## src/rtl/fpu_div_pkg.sv

```systemverilog
// Shared types and sizing for the FPU mantissa divide path.
package fpu_div_pkg;

  localparam int unsigned N     = 24;
  localparam int unsigned FRAC  = 26;
  localparam int unsigned Q_W   = N + FRAC;
  localparam int unsigned CNT_W = $clog2(Q_W);

  typedef enum logic [1:0] {
    IDLE,
    CALC,
    DONE
  } div_state_e;

endpackage

```

## src/rtl/div_step.sv

```systemverilog
// One combinational restoring-division step: shift in one dividend bit,
// subtract the divisor when it fits, report the resulting quotient bit.
module div_step #(
  parameter int unsigned N = 24
) (
  input  logic [N-1:0] p_in,
  input  logic         bit_in,
  input  logic [N-1:0] b,
  output logic [N-1:0] p_out,
  output logic         q_bit
);

  logic [N:0] sh;

  // p_in < b on entry, so the shifted value is < 2b and the difference fits N bits
  always_comb begin
    sh    = {p_in, bit_in};
    q_bit = (sh >= {1'b0, b});
    p_out = q_bit ? (sh[N-1:0] - b) : sh[N-1:0];
  end

endmodule

```

## src/rtl/mant_div_seq.sv

```systemverilog
// Sequential radix-2 restoring mantissa divider: Q = floor((A << FRAC) / B),
// one quotient bit per clock. Optional macro MANT_DIV_EARLY_EXIT_EN ends the
// iteration once the partial remainder and all remaining dividend bits are zero.
module mant_div_seq #(
  parameter int unsigned N    = fpu_div_pkg::N,
  parameter int unsigned FRAC = fpu_div_pkg::FRAC
) (
  input  logic                i_clk,
  input  logic                i_rst_n,
  input  logic                i_valid,
  output logic                o_ready,
  input  logic [N-1:0]        i_A,
  input  logic [N-1:0]        i_B,
  output logic                o_valid,
  input  logic                i_ready,
  output logic [N+FRAC-1:0]   o_Q,
  output logic [N-1:0]        o_R,
  output logic                o_sticky,
  output logic                o_dz
);

  import fpu_div_pkg::*;

  localparam int unsigned QW = N + FRAC;
  localparam int unsigned CW = $clog2(QW);

  div_state_e    state;
  logic [CW-1:0] cnt;
  logic [N-1:0]  dvd;      // remaining dividend bits, MSB next; FRAC zeros follow implicitly
  logic [N-1:0]  b_reg;
  logic [N-1:0]  p_reg;    // partial remainder kept at N bits: it is always < B between steps
  logic [QW-1:0] q_reg;

  logic [N-1:0]  p_nxt;
  logic          q_bit;
  logic [QW-1:0] q_nxt;
  logic [QW-1:0] q_fin;
  logic          last_step;
  logic          finish;

  div_step #(.N(N)) u_step (
    .p_in   (p_reg),
    .bit_in (dvd[N-1]),
    .b      (b_reg),
    .p_out  (p_nxt),
    .q_bit  (q_bit)
  );

  assign o_ready = (state == IDLE);

  // Next quotient and termination decision for the current step
  always_comb begin
    q_nxt     = {q_reg[QW-2:0], q_bit};
    last_step = (cnt == CW'(QW - 1));
`ifdef MANT_DIV_EARLY_EXIT_EN
    finish    = last_step || ((p_nxt == '0) && (dvd[N-2:0] == '0));
    q_fin     = q_nxt << (CW'(QW - 1) - cnt);
`else
    finish    = last_step;
    q_fin     = q_nxt;
`endif
  end

  // Control FSM, iteration registers and registered result outputs
  always_ff @(posedge i_clk or negedge i_rst_n) begin
    if (!i_rst_n) begin
      state    <= IDLE;
      cnt      <= '0;
      dvd      <= '0;
      b_reg    <= '0;
      p_reg    <= '0;
      q_reg    <= '0;
      o_valid  <= 1'b0;
      o_Q      <= '0;
      o_R      <= '0;
      o_sticky <= 1'b0;
      o_dz     <= 1'b0;
    end else begin
      case (state)
        IDLE: begin
          if (i_valid) begin
            if (i_B == '0) begin
              o_Q      <= '1;
              o_R      <= i_A;
              o_sticky <= |i_A;
              o_dz     <= 1'b1;
              o_valid  <= 1'b1;
              state    <= DONE;
            end else begin
              dvd   <= i_A;
              b_reg <= i_B;
              p_reg <= '0;
              q_reg <= '0;
              cnt   <= '0;
              state <= CALC;
            end
          end
        end
        CALC: begin
          p_reg <= p_nxt;
          q_reg <= q_nxt;
          dvd   <= {dvd[N-2:0], 1'b0};
          cnt   <= cnt + 1'b1;
          if (finish) begin
            o_Q      <= q_fin;
            o_R      <= p_nxt;
            o_sticky <= |p_nxt;
            o_dz     <= 1'b0;
            o_valid  <= 1'b1;
            state    <= DONE;
          end
        end
        DONE: begin
          if (i_ready) begin
            o_valid <= 1'b0;
            state   <= IDLE;
          end
        end
        default: state <= IDLE;
      endcase
    end
  end

endmodule

```

## config.mk

```make
export PLATFORM = asap7
export DESIGN_NAME = mant_div_seq
export DESIGN_NICKNAME = d
export VERILOG_FILES = /design/src/rtl/fpu_div_pkg.sv /design/src/rtl/div_step.sv /design/src/rtl/mant_div_seq.sv
export SDC_FILE = /design/constraint.sdc
export NUM_CORES = 1
export LEC_CHECK = 0
export BUFFER_PORTS_ARGS = -buffer_cell BUFx2_ASAP7_75t_R
export CAP_MARGIN = 10
export CORE_MARGIN = 1.5
export CORE_UTILIZATION = 60
export CORNER = TC
export CTS_CLUSTER_DIAMETER = 10
export DETAILED_ROUTE_END_ITERATION = 10
export GPL_TIMING_DRIVEN = 0
export PLACE_DENSITY = 0.82
export SETUP_SLACK_MARGIN = 20.0
export SYNTH_ARGS = -nofsm -noshare
export SYNTH_HDL_FRONTEND = slang
export SYNTH_SLANG_ARGS = --single-unit
```

## constraint.sdc

```tcl
# times in ps, capacitances in fF
create_clock -name i_clk -period 580 [get_ports i_clk]
set_clock_uncertainty 10 [all_clocks]
set_input_delay 87 -clock i_clk [delete_from_list [all_inputs] [get_ports i_clk]]
set_output_delay 87 -clock i_clk [all_outputs]
set_load 1 [all_outputs]
```

## asap7_excerpts/config.mk

```make
# Some lines of asap7/config.mk
# A value set with ?= is a default, which the design's own settings replace.
export DONT_USE_CELLS          = *x1p*_ASAP7* *xp*_ASAP7*
export DONT_USE_CELLS          += SDF* ICG*
export MIN_ROUTING_LAYER       ?= M2
export MIN_CLK_ROUTING_LAYER   ?= M4
export MAX_ROUTING_LAYER       ?= M7
```

## asap7_excerpts/tech.lef

```lef
# Some lines of asap7/lef/asap7_tech_1x_201209.lef
LAYER M1
  TYPE ROUTING ;
  DIRECTION VERTICAL ;
  PITCH 0.036 ;
  WIDTH 0.018 ;
END M1
LAYER M2
  TYPE ROUTING ;
  DIRECTION HORIZONTAL ;
  WIDTH 0.018 ;
  PITCH 0.045 0.036 ;
END M2
LAYER M3
  TYPE ROUTING ;
  DIRECTION VERTICAL ;
  PITCH 0.036 ;
  WIDTH 0.018 ;
END M3
LAYER M4
  TYPE ROUTING ;
  DIRECTION HORIZONTAL ;
  PITCH 0.048 ;
  WIDTH 0.024 ;
END M4
LAYER M5
  TYPE ROUTING ;
  DIRECTION VERTICAL ;
  PITCH 0.048 ;
  WIDTH 0.024 ;
END M5
LAYER M6
  TYPE ROUTING ;
  DIRECTION HORIZONTAL ;
  PITCH 0.064 ;
  WIDTH 0.032 ;
END M6
LAYER M7
  TYPE ROUTING ;
  DIRECTION VERTICAL ;
  PITCH 0.064 ;
  WIDTH 0.032 ;
  TYPE ROUTING ;
  DIRECTION VERTICAL ;
END M7
# Some lines of asap7/lef/asap7sc7p5t_28_R_1x_220121a.lef
SITE asap7sc7p5t
  CLASS CORE ;
  SIZE 0.054 BY 0.270 ;
END asap7sc7p5t
```

## asap7_excerpts/setRC.tcl

```tcl
# Some lines of asap7/setRC.tcl
# Resistance in kohm and capacitance in fF, per um of wire. Final timing uses extracted values instead.
set_layer_rc -layer M2 -resistance 4.62311E-02 -capacitance 1.84542E-01
set_layer_rc -layer M3 -resistance 3.63251E-02 -capacitance 1.53955E-01
set_layer_rc -layer M4 -resistance 2.03083E-02 -capacitance 1.89434E-01
set_layer_rc -layer M5 -resistance 1.93005E-02 -capacitance 1.71593E-01
set_layer_rc -layer M6 -resistance 1.18619E-02 -capacitance 1.76146E-01
set_layer_rc -layer M7 -resistance 1.25311E-02 -capacitance 1.47030E-01
set_wire_rc -signal -resistance 3.23151E-02 -capacitance 1.73323E-01
set_wire_rc -clock -resistance 5.13971E-02 -capacitance 1.44549E-01
```

## asap7_excerpts/cells.lib

```liberty
/* Excerpt of the cell library that the flow read, with its values unchanged. Cells: for some kinds
   of gate, the type with the most total area after synthesis of the first run. Some cells of the
   worst setup path after layout of the first run are included. Delay tables are given for some arcs
   of that path, cut to the rows and columns near its slews and loads. Where several tables fit an
   arc's edges, the slowest sets its delay; tables that set no delay on this path are left out. All
   files have the units and conditions of the first. Everything else is left out. */
/* asap7/lib/NLDM/asap7sc7p5t_AO_RVT_TT_nldm_211120.lib.gz */
library (asap7sc7p5t_AO_RVT_TT_nldm_211120) {
  delay_model : table_lookup;
  capacitive_load_unit (1,ff);
  leakage_power_unit : "1pW";
  time_unit : "1ps";
  voltage_unit : "1V";
  nom_temperature : 25;
  nom_voltage : 0.7;
  operating_conditions (PVT_0P7V_25C) {
    process : 1;
    temperature : 25;
    voltage : 0.7;
  }
  lu_table_template (delay_template_7x7_x1) {
    variable_1 : input_net_transition;
    variable_2 : total_output_net_capacitance;
  }
  cell (AO21x1_ASAP7_75t_R) {
    area : 0.08748;
    leakage_power () {
      value : 121.333;
    }
    pin (Y) {
      direction : output;
      function : "(A1 * A2) + (B)";
    }
    pin (A1) {
      direction : input;
      capacitance : 0.556025;
    }
    pin (A2) {
      direction : input;
      capacitance : 0.57002;
    }
    pin (B) {
      direction : input;
      capacitance : 0.570737;
    }
  }
  cell (AO22x1_ASAP7_75t_R) {
    area : 0.13122;
    pin (Y) {
      direction : output;
      function : "(A1 * A2) + (B1 * B2)";
      timing () {
        related_pin : "B2";
        timing_sense : positive_unate;
        timing_type : combinational;
        when : "(!A1 * A2 * B1)";
        cell_fall (delay_template_7x7_x1) {
          index_1 ("20, 40");
          index_2 ("0.72, 1.44, 2.88");
          values ( \
            "28.4966, 31.7846, 37.349", \
            "34.4244, 37.735, 43.3268" \
          );
        }
      }
    }
    pin (A1) {
      direction : input;
      capacitance : 0.373286;
    }
    pin (A2) {
      direction : input;
      capacitance : 0.408576;
    }
    pin (B1) {
      direction : input;
      capacitance : 0.396932;
    }
    pin (B2) {
      direction : input;
      capacitance : 0.423442;
    }
  }
  cell (AO32x1_ASAP7_75t_R) {
    area : 0.11664;
    pin (Y) {
      direction : output;
      function : "(A1 * A2 * A3) + (B1 * B2)";
      timing () {
        related_pin : "A3";
        timing_sense : positive_unate;
        timing_type : combinational;
        when : "(A1 * A2 * B1 * !B2)";
        cell_fall (delay_template_7x7_x1) {
          index_1 ("20, 40, 80");
          index_2 ("1.44, 2.88");
          values ( \
            "37.3671, 43.119", \
            "42.5311, 48.2796", \
            "51.0664, 56.99" \
          );
        }
      }
    }
    pin (A1) {
      direction : input;
      capacitance : 0.502399;
    }
    pin (A2) {
      direction : input;
      capacitance : 0.416872;
    }
    pin (A3) {
      direction : input;
      capacitance : 0.465327;
    }
    pin (B1) {
      direction : input;
      capacitance : 0.443051;
    }
    pin (B2) {
      direction : input;
      capacitance : 0.401133;
    }
  }
}
/* asap7/lib/NLDM/asap7sc7p5t_INVBUF_RVT_TT_nldm_220122.lib.gz */
library (asap7sc7p5t_INVBUF_RVT_TT_nldm_211120) {
  lu_table_template (delay_template_7x7_x1) {
    variable_1 : input_net_transition;
    variable_2 : total_output_net_capacitance;
  }
  cell (INVx1_ASAP7_75t_R) {
    area : 0.04374;
    pin (Y) {
      direction : output;
      function : "!A";
      timing () {
        related_pin : "A";
        timing_sense : negative_unate;
        timing_type : combinational;
        cell_fall (delay_template_7x7_x1) {
          index_1 ("40, 80, 160");
          index_2 ("2.88, 5.76");
          values ( \
            "24.5832, 35.049", \
            "33.1966, 47.1425", \
            "44.3655, 63.7283" \
          );
        }
      }
    }
    pin (A) {
      direction : input;
      capacitance : 0.619928;
    }
  }
}
/* asap7/lib/NLDM/asap7sc7p5t_OA_RVT_TT_nldm_211120.lib.gz */
library (asap7sc7p5t_OA_RVT_TT_nldm_211120) {
  lu_table_template (delay_template_7x7_x1) {
    variable_1 : input_net_transition;
    variable_2 : total_output_net_capacitance;
  }
  cell (OA211x2_ASAP7_75t_R) {
    area : 0.11664;
    pin (Y) {
      direction : output;
      function : "(A1 * B * C) + (A2 * B * C)";
      timing () {
        related_pin : "C";
        timing_sense : positive_unate;
        timing_type : combinational;
        when : "(A1 * A2 * B)";
        cell_fall (delay_template_7x7_x1) {
          index_1 ("10, 20");
          index_2 ("1.44, 2.88, 5.76");
          values ( \
            "38.6479, 42.7264, 49.1665", \
            "42.104, 46.1781, 52.5883" \
          );
        }
      }
    }
    pin (A1) {
      direction : input;
      capacitance : 0.488092;
    }
    pin (A2) {
      direction : input;
      capacitance : 0.516908;
    }
    pin (B) {
      direction : input;
      capacitance : 0.393812;
    }
    pin (C) {
      direction : input;
      capacitance : 0.404454;
    }
  }
  cell (OAI22x1_ASAP7_75t_R) {
    area : 0.1458;
    leakage_power () {
      value : 175.944;
    }
    pin (Y) {
      direction : output;
      function : "(!A1 * !A2) + (!B1 * !B2)";
    }
    pin (A1) {
      direction : input;
      capacitance : 1.07027;
    }
    pin (A2) {
      direction : input;
      capacitance : 1.2082;
    }
    pin (B1) {
      direction : input;
      capacitance : 0.978748;
    }
    pin (B2) {
      direction : input;
      capacitance : 1.12179;
    }
  }
}
/* asap7/lib/NLDM/asap7sc7p5t_SEQ_RVT_TT_nldm_220123.lib */
library (asap7sc7p5t_SEQ_RVT_TT_nldm_220123) {
  lu_table_template (delay_template_7x7) {
    variable_1 : input_net_transition;
    variable_2 : total_output_net_capacitance;
  }
  cell (DFFASRHQNx1_ASAP7_75t_R) {
    area : 0.37908;
    leakage_power () {
      value : 288.555;
    }
    pin (QN) {
      direction : output;
      function : "IQN";
      timing () {
        related_pin : "CLK";
        timing_sense : non_unate;
        timing_type : rising_edge;
        cell_rise (delay_template_7x7) {
          index_1 ("10, 20");
          index_2 ("1.44, 2.88, 5.76");
          values ( \
            "58.1956, 66.7304, 80.8384", \
            "61.5683, 70.0939, 84.197" \
          );
        }
      }
    }
    pin (CLK) {
      direction : input;
      capacitance : 0.462899;
    }
    pin (D) {
      direction : input;
      capacitance : 0.561679;
    }
    pin (RESETN) {
      direction : input;
      capacitance : 0.73979;
    }
    pin (SETN) {
      direction : input;
      capacitance : 1.07945;
    }
    ff (IQN,IQNN) {
      clear : "!SETN";
      clocked_on : "CLK";
      next_state : "!D";
      preset : "!RESETN";
    }
  }
}
/* asap7/lib/NLDM/asap7sc7p5t_SIMPLE_RVT_TT_nldm_211120.lib.gz */
library (asap7sc7p5t_SIMPLE_RVT_TT_nldm_211120) {
  lu_table_template (delay_template_7x7_x1) {
    variable_1 : input_net_transition;
    variable_2 : total_output_net_capacitance;
  }
  cell (AND2x2_ASAP7_75t_R) {
    area : 0.08748;
    leakage_power () {
      value : 149.786;
    }
    pin (Y) {
      direction : output;
      function : "(A * B)";
    }
    pin (A) {
      direction : input;
      capacitance : 0.483326;
    }
    pin (B) {
      direction : input;
      capacitance : 0.526322;
    }
  }
  cell (OR4x1_ASAP7_75t_R) {
    area : 0.10206;
    pin (Y) {
      direction : output;
      function : "(A) + (B) + (C) + (D)";
      timing () {
        related_pin : "D";
        timing_sense : positive_unate;
        timing_type : combinational;
        cell_fall (delay_template_7x7_x1) {
          index_1 ("10, 20, 40");
          index_2 ("0.72, 1.44, 2.88");
          values ( \
            "37.6846, 41.7428, 48.3407", \
            "39.549, 43.6281, 50.2253", \
            "42.9612, 47.0284, 53.5922" \
          );
        }
      }
    }
    pin (A) {
      direction : input;
      capacitance : 0.596175;
    }
    pin (B) {
      direction : input;
      capacitance : 0.551855;
    }
    pin (C) {
      direction : input;
      capacitance : 0.547777;
    }
    pin (D) {
      direction : input;
      capacitance : 0.567232;
    }
  }
  cell (OR5x1_ASAP7_75t_R) {
    area : 0.11664;
    pin (Y) {
      direction : output;
      function : "(A) + (B) + (C) + (D) + (E)";
      timing () {
        related_pin : "C";
        timing_sense : positive_unate;
        timing_type : combinational;
        cell_fall (delay_template_7x7_x1) {
          index_1 ("10, 20, 40");
          index_2 ("0.72, 1.44, 2.88");
          values ( \
            "44.1317, 48.6544, 55.9246", \
            "46.1618, 50.6988, 57.9767", \
            "50.0224, 54.5835, 61.8386" \
          );
        }
      }
    }
    pin (A) {
      direction : input;
      capacitance : 0.516661;
    }
    pin (B) {
      direction : input;
      capacitance : 0.469667;
    }
    pin (C) {
      direction : input;
      capacitance : 0.468006;
    }
    pin (D) {
      direction : input;
      capacitance : 0.468636;
    }
    pin (E) {
      direction : input;
      capacitance : 0.505944;
    }
  }
}
```

---- Cells and area after synthesis of the first run, for the excerpt's cell types ----
instances and area
  cell                           count  total area (um2)
  DFFASRHQNx1                    206    78.090
  AO21x1                         123    10.760
  OAI22x1                        73     10.643
  AND2x2                         92     8.048
  INVx1                          128    5.599
  OA211x2                        21     2.449
  AO32x1                         19     2.216
  OR4x1                          15     1.531
  OR5x1                          12     1.400
  AO22x1                         10     1.312
  types not in the excerpt (32)  404    43.696
  all cells                      1103   165.745

---- Slew, load and delay along the final worst setup path of the first run ----
Extracted parasitics: loads include the wires, and delays are computed at the effective capacitance, not at the whole load.
launch
  kind .................................... register to register
  launch clock arrival .................... 99.0 ps
arcs
  cell         timing arc  edges         wire delay to the input (ps)  input transition (ps)  load (fF)  arc delay (ps)
  DFFASRHQNx1  CLK to QN   rise to rise  0.0                           16.0                   5.27       80.1
  INVx1        A to Y      rise to fall  0.7                           61.4                   3.59       32.1
  AO22x1       B2 to Y     fall to fall  0.1                           38.5                   2.22       40.2
  AO32x1       A3 to Y     fall to fall  0.4                           22.4                   2.35       41.4
  OA21x2       A1 to Y     fall to fall  0.4                           23.2                   4.25       34.3
  OA211x2      A2 to Y     fall to fall  0.6                           21.9                   4.06       42.7
  OR4x1        C to Y      fall to fall  0.7                           25.2                   0.51       38.9
  OA211x2      C to Y      fall to fall  0.0                           12.6                   3.16       44.1
  OR4x1        D to Y      fall to fall  0.5                           21.8                   0.66       39.5
  OR4x1        D to Y      fall to fall  0.0                           13.5                   1.61       43.1
  OR5x1        C to Y      fall to fall  0.3                           20.7                   0.75       46.5
  OA21x2       A1 to Y     fall to fall  0.1                           16.1                   0.61       24.6
end of the path
  data arrival time ....................... 610.2 ps
  data required time ...................... 658.2 ps
  path slack .............................. 48.0 ps

==> results of run 1 <==
-- worst paths after layout --
check | to | slack (ps) | depth (start not counted)
max | o_sticky | 48 | 11
min | dvd[18] | 3 | 2
max reg2reg | o_sticky | 48 | 11
min reg2reg | q_reg[41] | 46 | 1
max in group asynchronous | p_reg[19] | 462 | 4
min in group asynchronous | o_Q[36] | 6 | 3
-- layout by cell type (no fill, tap or decap), types with 17 or more instances in the layout --
| cell | count |
|---|---|
| AO21x1_ASAP7_75t_R | 123 |
| DFFASRHQNx1_ASAP7_75t_R | 206 |
| OA211x2_ASAP7_75t_R | 21 |
| AND2x2_ASAP7_75t_R | 92 |
| XNOR2x2_ASAP7_75t_R | 49 |
| AO32x1_ASAP7_75t_R | 19 |
| BUFx8_ASAP7_75t_R | 24 |
| OA21x2_ASAP7_75t_R | 17 |
| NAND2x1_ASAP7_75t_R | 28 |
| OAI22x1_ASAP7_75t_R | 73 |
| NOR2x1_ASAP7_75t_R | 19 |
| BUFx2_ASAP7_75t_R | 220 |
| AOI21x1_ASAP7_75t_R | 59 |
| INVx1_ASAP7_75t_R | 128 |
| AND3x1_ASAP7_75t_R | 72 |
| OR3x1_ASAP7_75t_R | 21 |
| TIEHIx1_ASAP7_75t_R | 206 |
-- per-layer routing --
| metal | vias to the layer above | global-route usage [%] |
|---|---|---|
| M1 | 4398 | - |
| M2 | 6702 | 25.8 |
| M3 | 955 | 24.5 |
| M4 | 118 | 2.98 |
| M5 | 2 | 2.06 |
| M6 | 0 | 0 |
| M7 | - | 0 |
-- power by group --
group	internal, µW	switching [µW]
clock network	201	144
registers	625	172
logic	895	813
total	1720	1130
-- final cells by class --
class | count | area (µm²) | share of cell area (%)
Tap cell | 122 | 3.56 | 1.81
Sequential cell | 206 | 78.1 | 39.7
Timing Repair Buffer | 153 | 12.3 | 6.26
Tie cell | 206 | 9.01 | 4.58
Clock buffer | 43 | 6.30 | 3.20
Multi-Input combinational cell | 703 | 77.0 | 39.1
Inverter | 129 | 5.66 | 2.87
Buffer | 64 | 4.96 | 2.52
-- critical path: stages (launching register included) --
cell	delay, ps
DFFASRHQNx1_ASAP7_75t_R	80
INVx1_ASAP7_75t_R	32
AO22x1_ASAP7_75t_R	40
AO32x1_ASAP7_75t_R	41
OA21x2_ASAP7_75t_R	34
OA211x2_ASAP7_75t_R	43
OR4x1_ASAP7_75t_R	39
OA211x2_ASAP7_75t_R	44
OR4x1_ASAP7_75t_R	40
OR4x1_ASAP7_75t_R	43
OR5x1_ASAP7_75t_R	46
OA21x2_ASAP7_75t_R	25
-- cells by family (layout without fill, tap and decap cells) --
kind of cell             Yosys count  in the layout  synth area share (%)
flip-flops                       206            206                  47.1
XOR/XNOR                          56             56                  5.45
AO/OA/AOI/OAI                    358            358                  24.9
other                              1            206                0.0264
buffers and inverters            193            389                  6.40
adder cells (fa/ha/maj)            7              7                 0.598
AND/OR/NAND/NOR                  282            282                  15.5
-- through the flow --
| step | instance area (µm²) | worst slack (ps) |
|---|---|---|
| 2_1_floorplan | 175 | 89.8 |
| 3_3_place_gp | 188 | 64.1 |
| 3_5_place_dp | 189 | 61.4 |
| 4_1_cts | 196 | 56.4 |
| 5_1_grt | 197 | 43.4 |
| 6_report | 197 | 48.0 |
-- repair_timing --
| action | 4_1_cts | 5_1_grt |
|---|---|---|
| hold buffers | 7 | 14 |
| setup buffers | 0 | 0 |
| endpoints found under the hold margin | 38 | 14 |
| gates resized for setup | 0 | 0 |
==> flow_metrics.tcl, run 1 <==
set metrics [dict create \
    synth.top_cells.by_count "206 x DFFASRHQNx1_ASAP7_75t_R, 128 x INVx1_ASAP7_75t_R, 123 x AO21x1_ASAP7_75t_R" \
    fillers 1460 \
    grt_pass1_vias 10900 \
    largest_cells_by_area_after_synthesis "DFFASRHQNx1_ASAP7_75t_R 47%, AO21x1_ASAP7_75t_R 6.5%, OAI22x1_ASAP7_75t_R 6.4%, AND2x2_ASAP7_75t_R 4.9%, XNOR2x2_ASAP7_75t_R 4.7%" \
    start_util_pct 60.7 \
    worstPathArrival_ps 610 \
    final_nets 1540 \
    io_buffer_count 129 \
    global_route.overflow_total 0 \
    finalHoldViolations 0 \
    post_synth_num_cell_types 42 \
    slew_headroom_pct 54.7 \
    die-area_um2 385 \
    p_total_uw 2850 \
    largest_reg_flops 50 \
    fp.dieW_um 19.6 \
    tritoncts "done" \
    die-height_um 19.6 \
    first_pass_iters 4 \
    avgRoutedWirePerCell_um 2.27 \
    p_leak_uw 0.145 \
    antenna_cells_inserted 0 \
    yosysWarnings 1 \
    post_synth_top_flop "DFFASRHQNx1_ASAP7_75t_R" \
    setup_viol 0 \
    yosys_register_bits 206 \
    cts.clk_slew.worst_paths_ps 16 \
    achievable-frequency_mhz 1880 \
    antenna_left 0 \
    wl_m4_um 473 \
    drcViolationCount 0 \
    worstSetupEndpointType "flip-flop" \
    grt_pass1_wl_mm 5.73 \
    critPathRequiredTime_ps 658 \
    async_set_reset_flop_share_out_of_synthesis_pct 100 \
    ctsLongestPathBuffers 3 \
    cellPowerDensity_nw_per_um2 14500 \
    total_clock_buffers_created_by_cts 24 \
    dp_cells 1562 \
    h-tree-depth 1 \
    sequential_area_share_after_synthesis_pct 47.1 \
    worst-path-max-fanout 6 \
    clock_sinks 206 \
    cts.root.buffer_cell "BUFx4_ASAP7_75t_R" \
    syn-cell-area_um2 166 \
    timing.hold.worst.start "i_A[18]" \
    leading_cell_type_by_number_of_instances_after_synthesis "DFFASRHQNx1_ASAP7_75t_R" \
    area_delta_synth_final_pct 18.8 \
    routed_m3_length_mm 1.89 \
    core-area_um2 273 \
    totalWireLength_mm 3.70 \
    timing_max_transition_violations_final 0 \
    grt_start_max_net_pins 65 \
    m2_length_mm 1.22 \
    worst_slew_pin_slew_ps 145 \
    drt-vias-per-instance 7.49 \
    max_cap_violations 0 \
    hold-worst-slack_ps 3.07 \
    grt_setup_unrepaired "false" \
    netlist.top_cell.by_area "DFFASRHQNx1_ASAP7_75t_R" \
    dp_hpwl_mm 2.93 \
    hold_class "in -> reg" \
    critical_path.startpoint_type "flip-flop" \
    row_count 61 \
    detailroute.via_count 12200 \
    final_cell_count_without_fillers 1626 \
    crit_path_start "p_reg[3]" \
    r2r-start "p_reg[3]" \
    utilization_pct 72.1 \
    worstSetupPathType "reg -> reg" \
    worstSkewPairLatency_ps 99 \
    outcome "complete, no violations" \
    globalplace.congestion 0.596 \
    peakVddDrop_mv 6.08 \
    layout_worst_path_cycle_share_pct 91.7 \
    drt_iter0_markers 247 \
    proportion_of_layout_cells_with_a_drive_suffix_above_1_pct 31.4 \
    finalSetupTns_ps 0 \
    synthDominantCellAreaShare_pct 47.1 \
    period_minus_slack_ps 532 \
    groute.usage.overall_pct 11.4 \
    io_pins 130 \
    synthesized_instance_count 1103 \
    syn_avg_cell_area_um2 0.150 \
]
(Power assumes the default switching activity.)
==> run 2, diff against run 1 <==
--- a/config.mk
+++ b/config.mk
@@ -7,13 +7,15 @@
 export LEC_CHECK = 0
 export BUFFER_PORTS_ARGS = -buffer_cell BUFx2_ASAP7_75t_R
 export CAP_MARGIN = 10
+export CELL_PAD_IN_SITES_DETAIL_PLACEMENT = 1
+export CELL_PAD_IN_SITES_GLOBAL_PLACEMENT = 2
 export CORE_MARGIN = 1.5
-export CORE_UTILIZATION = 60
+export CORE_UTILIZATION = 41
 export CORNER = TC
 export CTS_CLUSTER_DIAMETER = 10
 export DETAILED_ROUTE_END_ITERATION = 10
 export GPL_TIMING_DRIVEN = 0
-export PLACE_DENSITY = 0.82
+export PLACE_DENSITY_LB_ADDON = 0.1
 export SETUP_SLACK_MARGIN = 20.0
 export SYNTH_ARGS = -nofsm -noshare
 export SYNTH_HDL_FRONTEND = slang
==> run 2 against run 1 <==
  * Clock power is 6.4% higher
  * Critical endpoint unchanged
  * Die area is 39% higher
  * Maximum frequency is 0.16% lower
  * Register-to-register slack hardly changed
  * Global-route usage is 1.8 points lower
  * Largest power group unchanged
  * Largest cell class unchanged
  * Non-clock buffer count is 16 higher
==> flow_metrics.tcl, run 2 (same netlist as run 1, synthesis figures left out) <==
set metrics [dict create \
    cellPowerDensity_nw_per_um2 14500 \
    critical_path.startpoint_type "flip-flop" \
    worst_slew_pin_slew_ps 153 \
    r2r-start "p_reg[4]" \
    grt_pass1_vias 11300 \
    globalplace.congestion 0.595 \
    timing_max_transition_violations_final 0 \
    worst-path-max-fanout 6 \
    hold_class "in -> async" \
    largest_reg_flops 50 \
    grt_pass1_wl_mm 6.47 \
    grt_start_max_net_pins 72 \
    finalSetupTns_ps 0 \
    hold-worst-slack_ps 7.13 \
    reg2reg_path_depth 11 \
    worstSetupPathType "reg -> reg" \
    detailroute.via_count 12200 \
    h-tree-depth 1 \
    cts.clk_slew.worst_paths_ps 15 \
    total_clock_buffers_created_by_cts 27 \
    ctsLongestPathBuffers 3 \
    drt-vias-per-instance 7.29 \
    finalHoldViolations 0 \
    post_dp_cell_area_um2 189 \
    antenna_cells_inserted 0 \
    max_cap_violations 0 \
    grt_setup_unrepaired "false" \
    post_cts.resized_instances 0 \
    period_minus_slack_ps 533 \
    fillers 2705 \
    io_buffer_count 129 \
    dp_hpwl_mm 3.37 \
    p_leak_uw 0.146 \
    setup_viol 0 \
    row_count 74 \
    peakVddDrop_mv 3.24 \
    totalWireLength_mm 4.30 \
    die-area_um2 534 \
    reg2reg_to "o_sticky" \
    utilization_pct 49.6 \
    tritoncts "done" \
    drcViolationCount 0 \
    proportion_of_layout_cells_with_a_drive_suffix_above_1_pct 32.3 \
    area_delta_synth_final_pct 20.2 \
    core-area_um2 401 \
    cts.root.buffer_cell "BUFx4_ASAP7_75t_R" \
    groute.usage.overall_pct 9.60 \
    start_util_pct 41.3 \
    slew_headroom_pct 52.2 \
    clock_sinks 206 \
    worstSkewPairLatency_ps 104 \
    antenna_left 0 \
    achievable-frequency_mhz 1880 \
    final_nets 1559 \
    crit_path_start "p_reg[4]" \
    io_pins 130 \
    avgRoutedWirePerCell_um 2.57 \
    most_frequent_cells_in_the_layout "233 x BUFx2_ASAP7_75t_R, 206 x DFFASRHQNx1_ASAP7_75t_R, 206 x TIEHIx1_ASAP7_75t_R" \
    outcome "complete, no violations" \
    layout_worst_path_cycle_share_pct 91.9 \
    fp.dieW_um 23.1 \
    final_common_cell "BUFx2_ASAP7_75t_R" \
    critPathRequiredTime_ps 666 \
    die-height_um 23.1 \
    worstPathArrival_ps 619 \
    first_pass_iters 6 \
    global_route.overflow_total 0 \
    worstSetupEndpointType "flip-flop" \
    post_route_cell_area_um2 199 \
    reg2reg_setup_slack_ps 47 \
    drt_iter0_markers 215 \
]
==> run 2: changes by cell type in the layout (fill, tap and decap cells not counted), sizes merged <==
| cell | before | now |
|---|---|---|
| BUF | 260 | 277 |
| CKINVDC | 0 | 1 |
| INV | 129 | 130 |
==> run 2: worst max-delay path by stage <==
stage / end / slack [ps] / depth (start not counted)
after floorplan: o_sticky / 90 / 12
after global placement: o_sticky / 52 / 11
after detailed placement: o_sticky / 52 / 11
after CTS: o_sticky / 47 / 11
after global routing: o_sticky / 34 / 11
final: o_sticky / 47 / 11
==> run 2: through the flow <==
step | setup slack, ps | std cells | total power, µW
final | 47.1 | 1671 | 2880
after global routing | 33.7 | 1671 | 2990
after CTS | 47.4 | 1670 | 2890
after detailed placement | 52.5 | 1587 | 2520
after global placement | 52.5 | 1585 | 2500
after floorplan | 89.8 | 1308 | 2210
==> run 2: cell type report <==
| cell class | instances | area [µm²] | share of cell area (%) |
|---|---|---|---|
| Tie cell | 206 | 9.01 | 4.52 |
| Clock buffer | 44 | 6.59 | 3.31 |
| Tap cell | 148 | 4.32 | 2.17 |
| Sequential cell | 206 | 78.1 | 39.2 |
| Timing Repair Buffer | 169 | 13.1 | 6.59 |
| Buffer | 64 | 4.96 | 2.49 |
| Clock inverter | 2 | 0.437 | 0.220 |
| Inverter | 129 | 5.66 | 2.84 |
| Multi-Input combinational cell | 703 | 77.0 | 38.7 |
==> run 2: where the power goes <==
part           switching [µW]  leakage (µW)  internal, µW
clock network             154       0.00898           213
registers                 173        0.0352           625
logic                     818         0.102           896
total                    1150         0.146          1730
==> run 2: critical path, cell delays in order (launching register included) <==
cell and delay, ps:
DFFASRHQNx1_ASAP7_75t_R 83, INVx1_ASAP7_75t_R 34, AO22x1_ASAP7_75t_R 40, AO32x1_ASAP7_75t_R 40, OA21x2_ASAP7_75t_R 34, OA211x2_ASAP7_75t_R 42, OR4x1_ASAP7_75t_R 38, OA211x2_ASAP7_75t_R 45
OR4x1_ASAP7_75t_R 40, OR4x1_ASAP7_75t_R 43, OR5x1_ASAP7_75t_R 47, OA21x2_ASAP7_75t_R 25
==> run 2: what timing repair did <==
action                    CTS  global route
hold buffers               37             1
hold endpoints to repair  102             1
setup buffers               0             0
==> run 2: layer usage <==
layer | vias to the layer above | routed length, µm | track usage, %
M1 | 4434 | - | -
M2 | 7090 | 1680 | 21.9
M3 | 540 | 2210 | 20.7
M4 | 122 | 269 | 1.82
M5 | 0 | 146 | 2.04
M6 | 0 | 0 | 0
M7 | - | 0 | 0
==> run 3, diff against run 2 <==
--- a/config.mk
+++ b/config.mk
@@ -10,13 +10,16 @@
 export CELL_PAD_IN_SITES_DETAIL_PLACEMENT = 1
 export CELL_PAD_IN_SITES_GLOBAL_PLACEMENT = 2
 export CORE_MARGIN = 1.5
-export CORE_UTILIZATION = 41
+export CORE_UTILIZATION = 42
 export CORNER = TC
 export CTS_CLUSTER_DIAMETER = 10
 export DETAILED_ROUTE_END_ITERATION = 10
 export GPL_TIMING_DRIVEN = 0
 export PLACE_DENSITY_LB_ADDON = 0.1
+export REMOVE_ABC_BUFFERS = 1
 export SETUP_SLACK_MARGIN = 20.0
 export SYNTH_ARGS = -nofsm -noshare
 export SYNTH_HDL_FRONTEND = slang
+export SYNTH_HIERARCHICAL = 1
+export SYNTH_MINIMUM_KEEP_SIZE = 0
 export SYNTH_SLANG_ARGS = --single-unit
==> run 3 against run 2 <==
  * Sequential power decreased by 15%
  * Critical path depth rose by 2
  * Cell area is 9.3% higher
  * Sequential share of layout area is 3.3 points lower
  * Clock power grew 15%
  * Routed wire length grew 3.7%
  * Register-to-register slack got worse by 47 ps
  * Flip-flop and latch count is the same
  * Maximum frequency shrank 8.0%
  * Largest cell class is now multi-input combinational cells
==> flow_metrics.tcl, run 3 <==
set metrics [dict create \
    die-area_um2 574 \
    post_route_cell_area_um2 218 \
    critPathRequiredTime_ps 667 \
    reg2reg_path_depth 13 \
    critical_path.startpoint_type "flip-flop" \
    start_util_pct 42.4 \
    worst_setup_path_endpoint "o_sticky" \
    h-tree-depth 1 \
    cellPowerDensity_nw_per_um2 12200 \
    die-height_um 24.0 \
    fp.dieW_um 24.0 \
    post_synth_num_cell_types 49 \
    timing.critical_path.slowest_cell_delay_ps 57 \
    reg2reg_to "o_sticky" \
    max_cap_violations 0 \
    worst_path_dominant_cell_family "simple AND/OR/NAND/NOR gates" \
    worst_slew_pin_slew_ps 270 \
    first_pass_iters 4 \
    avgRoutedWirePerCell_um 2.50 \
    worstSetupEndpointType "flip-flop" \
    syn-cell-area_um2 184 \
    post_dp_cell_area_um2 206 \
    antenna_left 0 \
    slew_headroom_pct 15.8 \
    critical_path_cell_count 13 \
    worstSetupPathType "reg -> reg" \
    netlist.top_cell.by_area "DFFASRHQNx1_ASAP7_75t_R" \
    sequential_area_share_after_synthesis_pct 42.3 \
    cts.root.buffer_cell "BUFx4_ASAP7_75t_R" \
    yosysWarnings 33 \
    worstPathArrival_ps 666 \
    timing_max_transition_violations_final 0 \
    core-area_um2 434 \
    antenna_cells_inserted 0 \
    tritoncts "done" \
    worstSkewPairLatency_ps 104 \
    global_route.overflow_total 0 \
    ff_latch_area_um2 78.1 \
    setup_viol 0 \
    grt_setup_unrepaired "true" \
    crit_path_cell_trace "INVx1, XNOR2x2, AND2x2, AO21x1, OA211x2, OR3x2, OA211x2, OR3x1, OR4x1, OR5x1, OR5x1, OA33x2, OA21x2" \
    worst-path-max-fanout 12 \
    detailroute.via_count 13300 \
    fillers 2883 \
    synthSimpleGateAreaFrac_pct 13.7 \
    synth_compound_area_share_pct 29.7 \
    peakVddDrop_mv 3.23 \
    post_synth_top_flop "DFFASRHQNx1_ASAP7_75t_R" \
    reg2reg_setup_slack_ps 0.5 \
    largest_cells_by_area_after_synthesis "DFFASRHQNx1_ASAP7_75t_R 42%, AOI22x1_ASAP7_75t_R 6.0%, AO21x1_ASAP7_75t_R 5.6%, OA22x2_ASAP7_75t_R 5.1%, INVx1_ASAP7_75t_R 4.2%" \
    grt_start_max_net_pins 78 \
    totalWireLength_mm 4.46 \
    timing.hold.worst.start "i_A[0]" \
    p_total_uw 2650 \
    final.setup.worst_slack_ps 0.535 \
    layout_worst_path_cycle_share_pct 99.9 \
    grt_pass1_wl_mm 6.89 \
    synth_xor_xnor_area_share_pct 4.59 \
    r2r-start "p_reg[19]" \
    io_buffer_count 129 \
    hold_class "in -> reg" \
    outcome "complete, no violations" \
    drcViolationCount 0 \
    drt-vias-per-instance 7.44 \
    crit_path_start "p_reg[19]" \
    globalplace.congestion 0.573 \
    total_clock_buffers_created_by_cts 27 \
    achievable-frequency_mhz 1730 \
    most_frequent_cells_in_the_layout "206 x DFFASRHQNx1_ASAP7_75t_R, 206 x TIEHIx1_ASAP7_75t_R, 172 x INVx1_ASAP7_75t_R" \
    synth_comb_area_leader "compound AO/OA/AOI/OAI gates" \
    ctsLongestPathBuffers 3 \
    detailedPlace.worstSlack_ps -41.4 \
    async_set_reset_flop_share_out_of_synthesis_pct 100 \
    grt_pass1_vias 12200 \
    synth.top_cells.by_count "206 x DFFASRHQNx1_ASAP7_75t_R, 177 x INVx1_ASAP7_75t_R, 117 x AO21x1_ASAP7_75t_R" \
    drt_iter0_markers 316 \
    largest_reg_flops 50 \
    io_pins 130 \
    critPathSlowestCell "DFFASRHQNx1_ASAP7_75t_R" \
    clock_sinks 206 \
    syn_avg_cell_area_um2 0.147 \
    p_leak_uw 0.174 \
    cts.clk_slew.worst_paths_ps 15 \
    finalHoldViolations 0 \
    yosys.area_share.adder_pct 1.25 \
    final_nets 1663 \
    groute.usage.overall_pct 9.09 \
    proportion_of_layout_cells_with_a_drive_suffix_above_1_pct 35.2 \
    multi_input_comb_area_um2 91.0 \
    area_delta_synth_final_pct 18.1 \
    synthDominantCellAreaShare_pct 42.3 \
    period_minus_slack_ps 579 \
    row_count 77 \
    crit_buf_inv 1 \
    synthesized_instance_count 1251 \
    yosys_register_bits 206 \
    leading_cell_type_by_number_of_instances_after_synthesis "DFFASRHQNx1_ASAP7_75t_R" \
    dp_hpwl_mm 3.29 \
]
-- run 3: cell families (layout without fill, tap and decap cells) --
| family | after synthesis | count (layout) |
|---|---|---|
| buf+inv | 255 | 430 |
| xor+xnor | 51 | 51 |
| other cells | 1 | 206 |
| compound gates | 451 | 451 |
| simple gates | 270 | 270 |
| flops | 206 | 206 |
| fa+ha+maj | 17 | 17 |
-- run 3: repair_timing --
action,CTS,global route
hold buffers,28,1
gates resized for setup,7,3
pin swaps,11,11
setup endpoints to repair,7,1
setup buffers,7,7
hold endpoints to repair,81,3
-- run 3: final cells by class --
cell class                 instances  area share [%]
multi-input combinational        789            41.8
sequential                       206            35.9
timing repair buffer             199            8.69
tie                              206            4.14
inverter                         181            3.70
clock buffer                      48            3.64
tap                              154            2.06
clock inverter                     2          0.0938
-- run 3: metal layers --
metal | part of all wire (%) | routed length, µm | track usage, % | up-vias
M1 | - | - | - | 4848
M2 | 42 | 1890 | 22.8 | 7734
M3 | 47 | 2100 | 17.6 | 589
M4 | 7.2 | 321 | 2.05 | 106
M5 | 3.4 | 150 | 2.14 | 0
M6 | 0 | 0 | 0 | 0
M7 | 0 | 0 | 0 | -
-- run 3: how the worst min path moves through the flow --
stage                endpoint  cells after the start
floorplan             dvd[10]                      1
global placement      dvd[20]                      1
detailed placement    dvd[10]                      1
CTS                 b_reg[14]                      3
global route         b_reg[1]                      3
finish                 dvd[0]                      3
-- run 3: worst register-to-register path: stages, from the launching register on --
cell and delay (ps):
DFFASRHQNx1_ASAP7_75t_R 57, INVx1_ASAP7_75t_R 33, XNOR2x2_ASAP7_75t_R 45, AND2x2_ASAP7_75t_R 24
AO21x1_ASAP7_75t_R 27, OA211x2_ASAP7_75t_R 48, OR3x2_ASAP7_75t_R 56, OA211x2_ASAP7_75t_R 43
OR3x1_ASAP7_75t_R 35, OR4x1_ASAP7_75t_R 40, OR5x1_ASAP7_75t_R 39, OR5x1_ASAP7_75t_R 49
OA33x2_ASAP7_75t_R 43, OA21x2_ASAP7_75t_R 25
-- run 3: through the flow --
step | TNS [ps] | utilization [%] | hold WS (ps) | instances
after floorplan | -73142 | - | 44.3 | 1382
after global placement | -126632 | 46.0 | 45.4 | 1665
after detailed placement | -41.4 | 47.4 | 46.3 | 1692
after CTS | -9.96 | 49.9 | 1.04 | 1777
after global routing | -12.0 | 50.1 | 2.93 | 1785
final | 0 | 50.1 | 9.84 | 1785
-- run 3: power by group --
part	internal, µW	switching, µW	leakage (µW)	total (µW)
sequential	567	109	0.0351	676
combinational	809	737	0.128	1550
clock	261	162	0.0110	423
total	1640	1010	0.174	2650
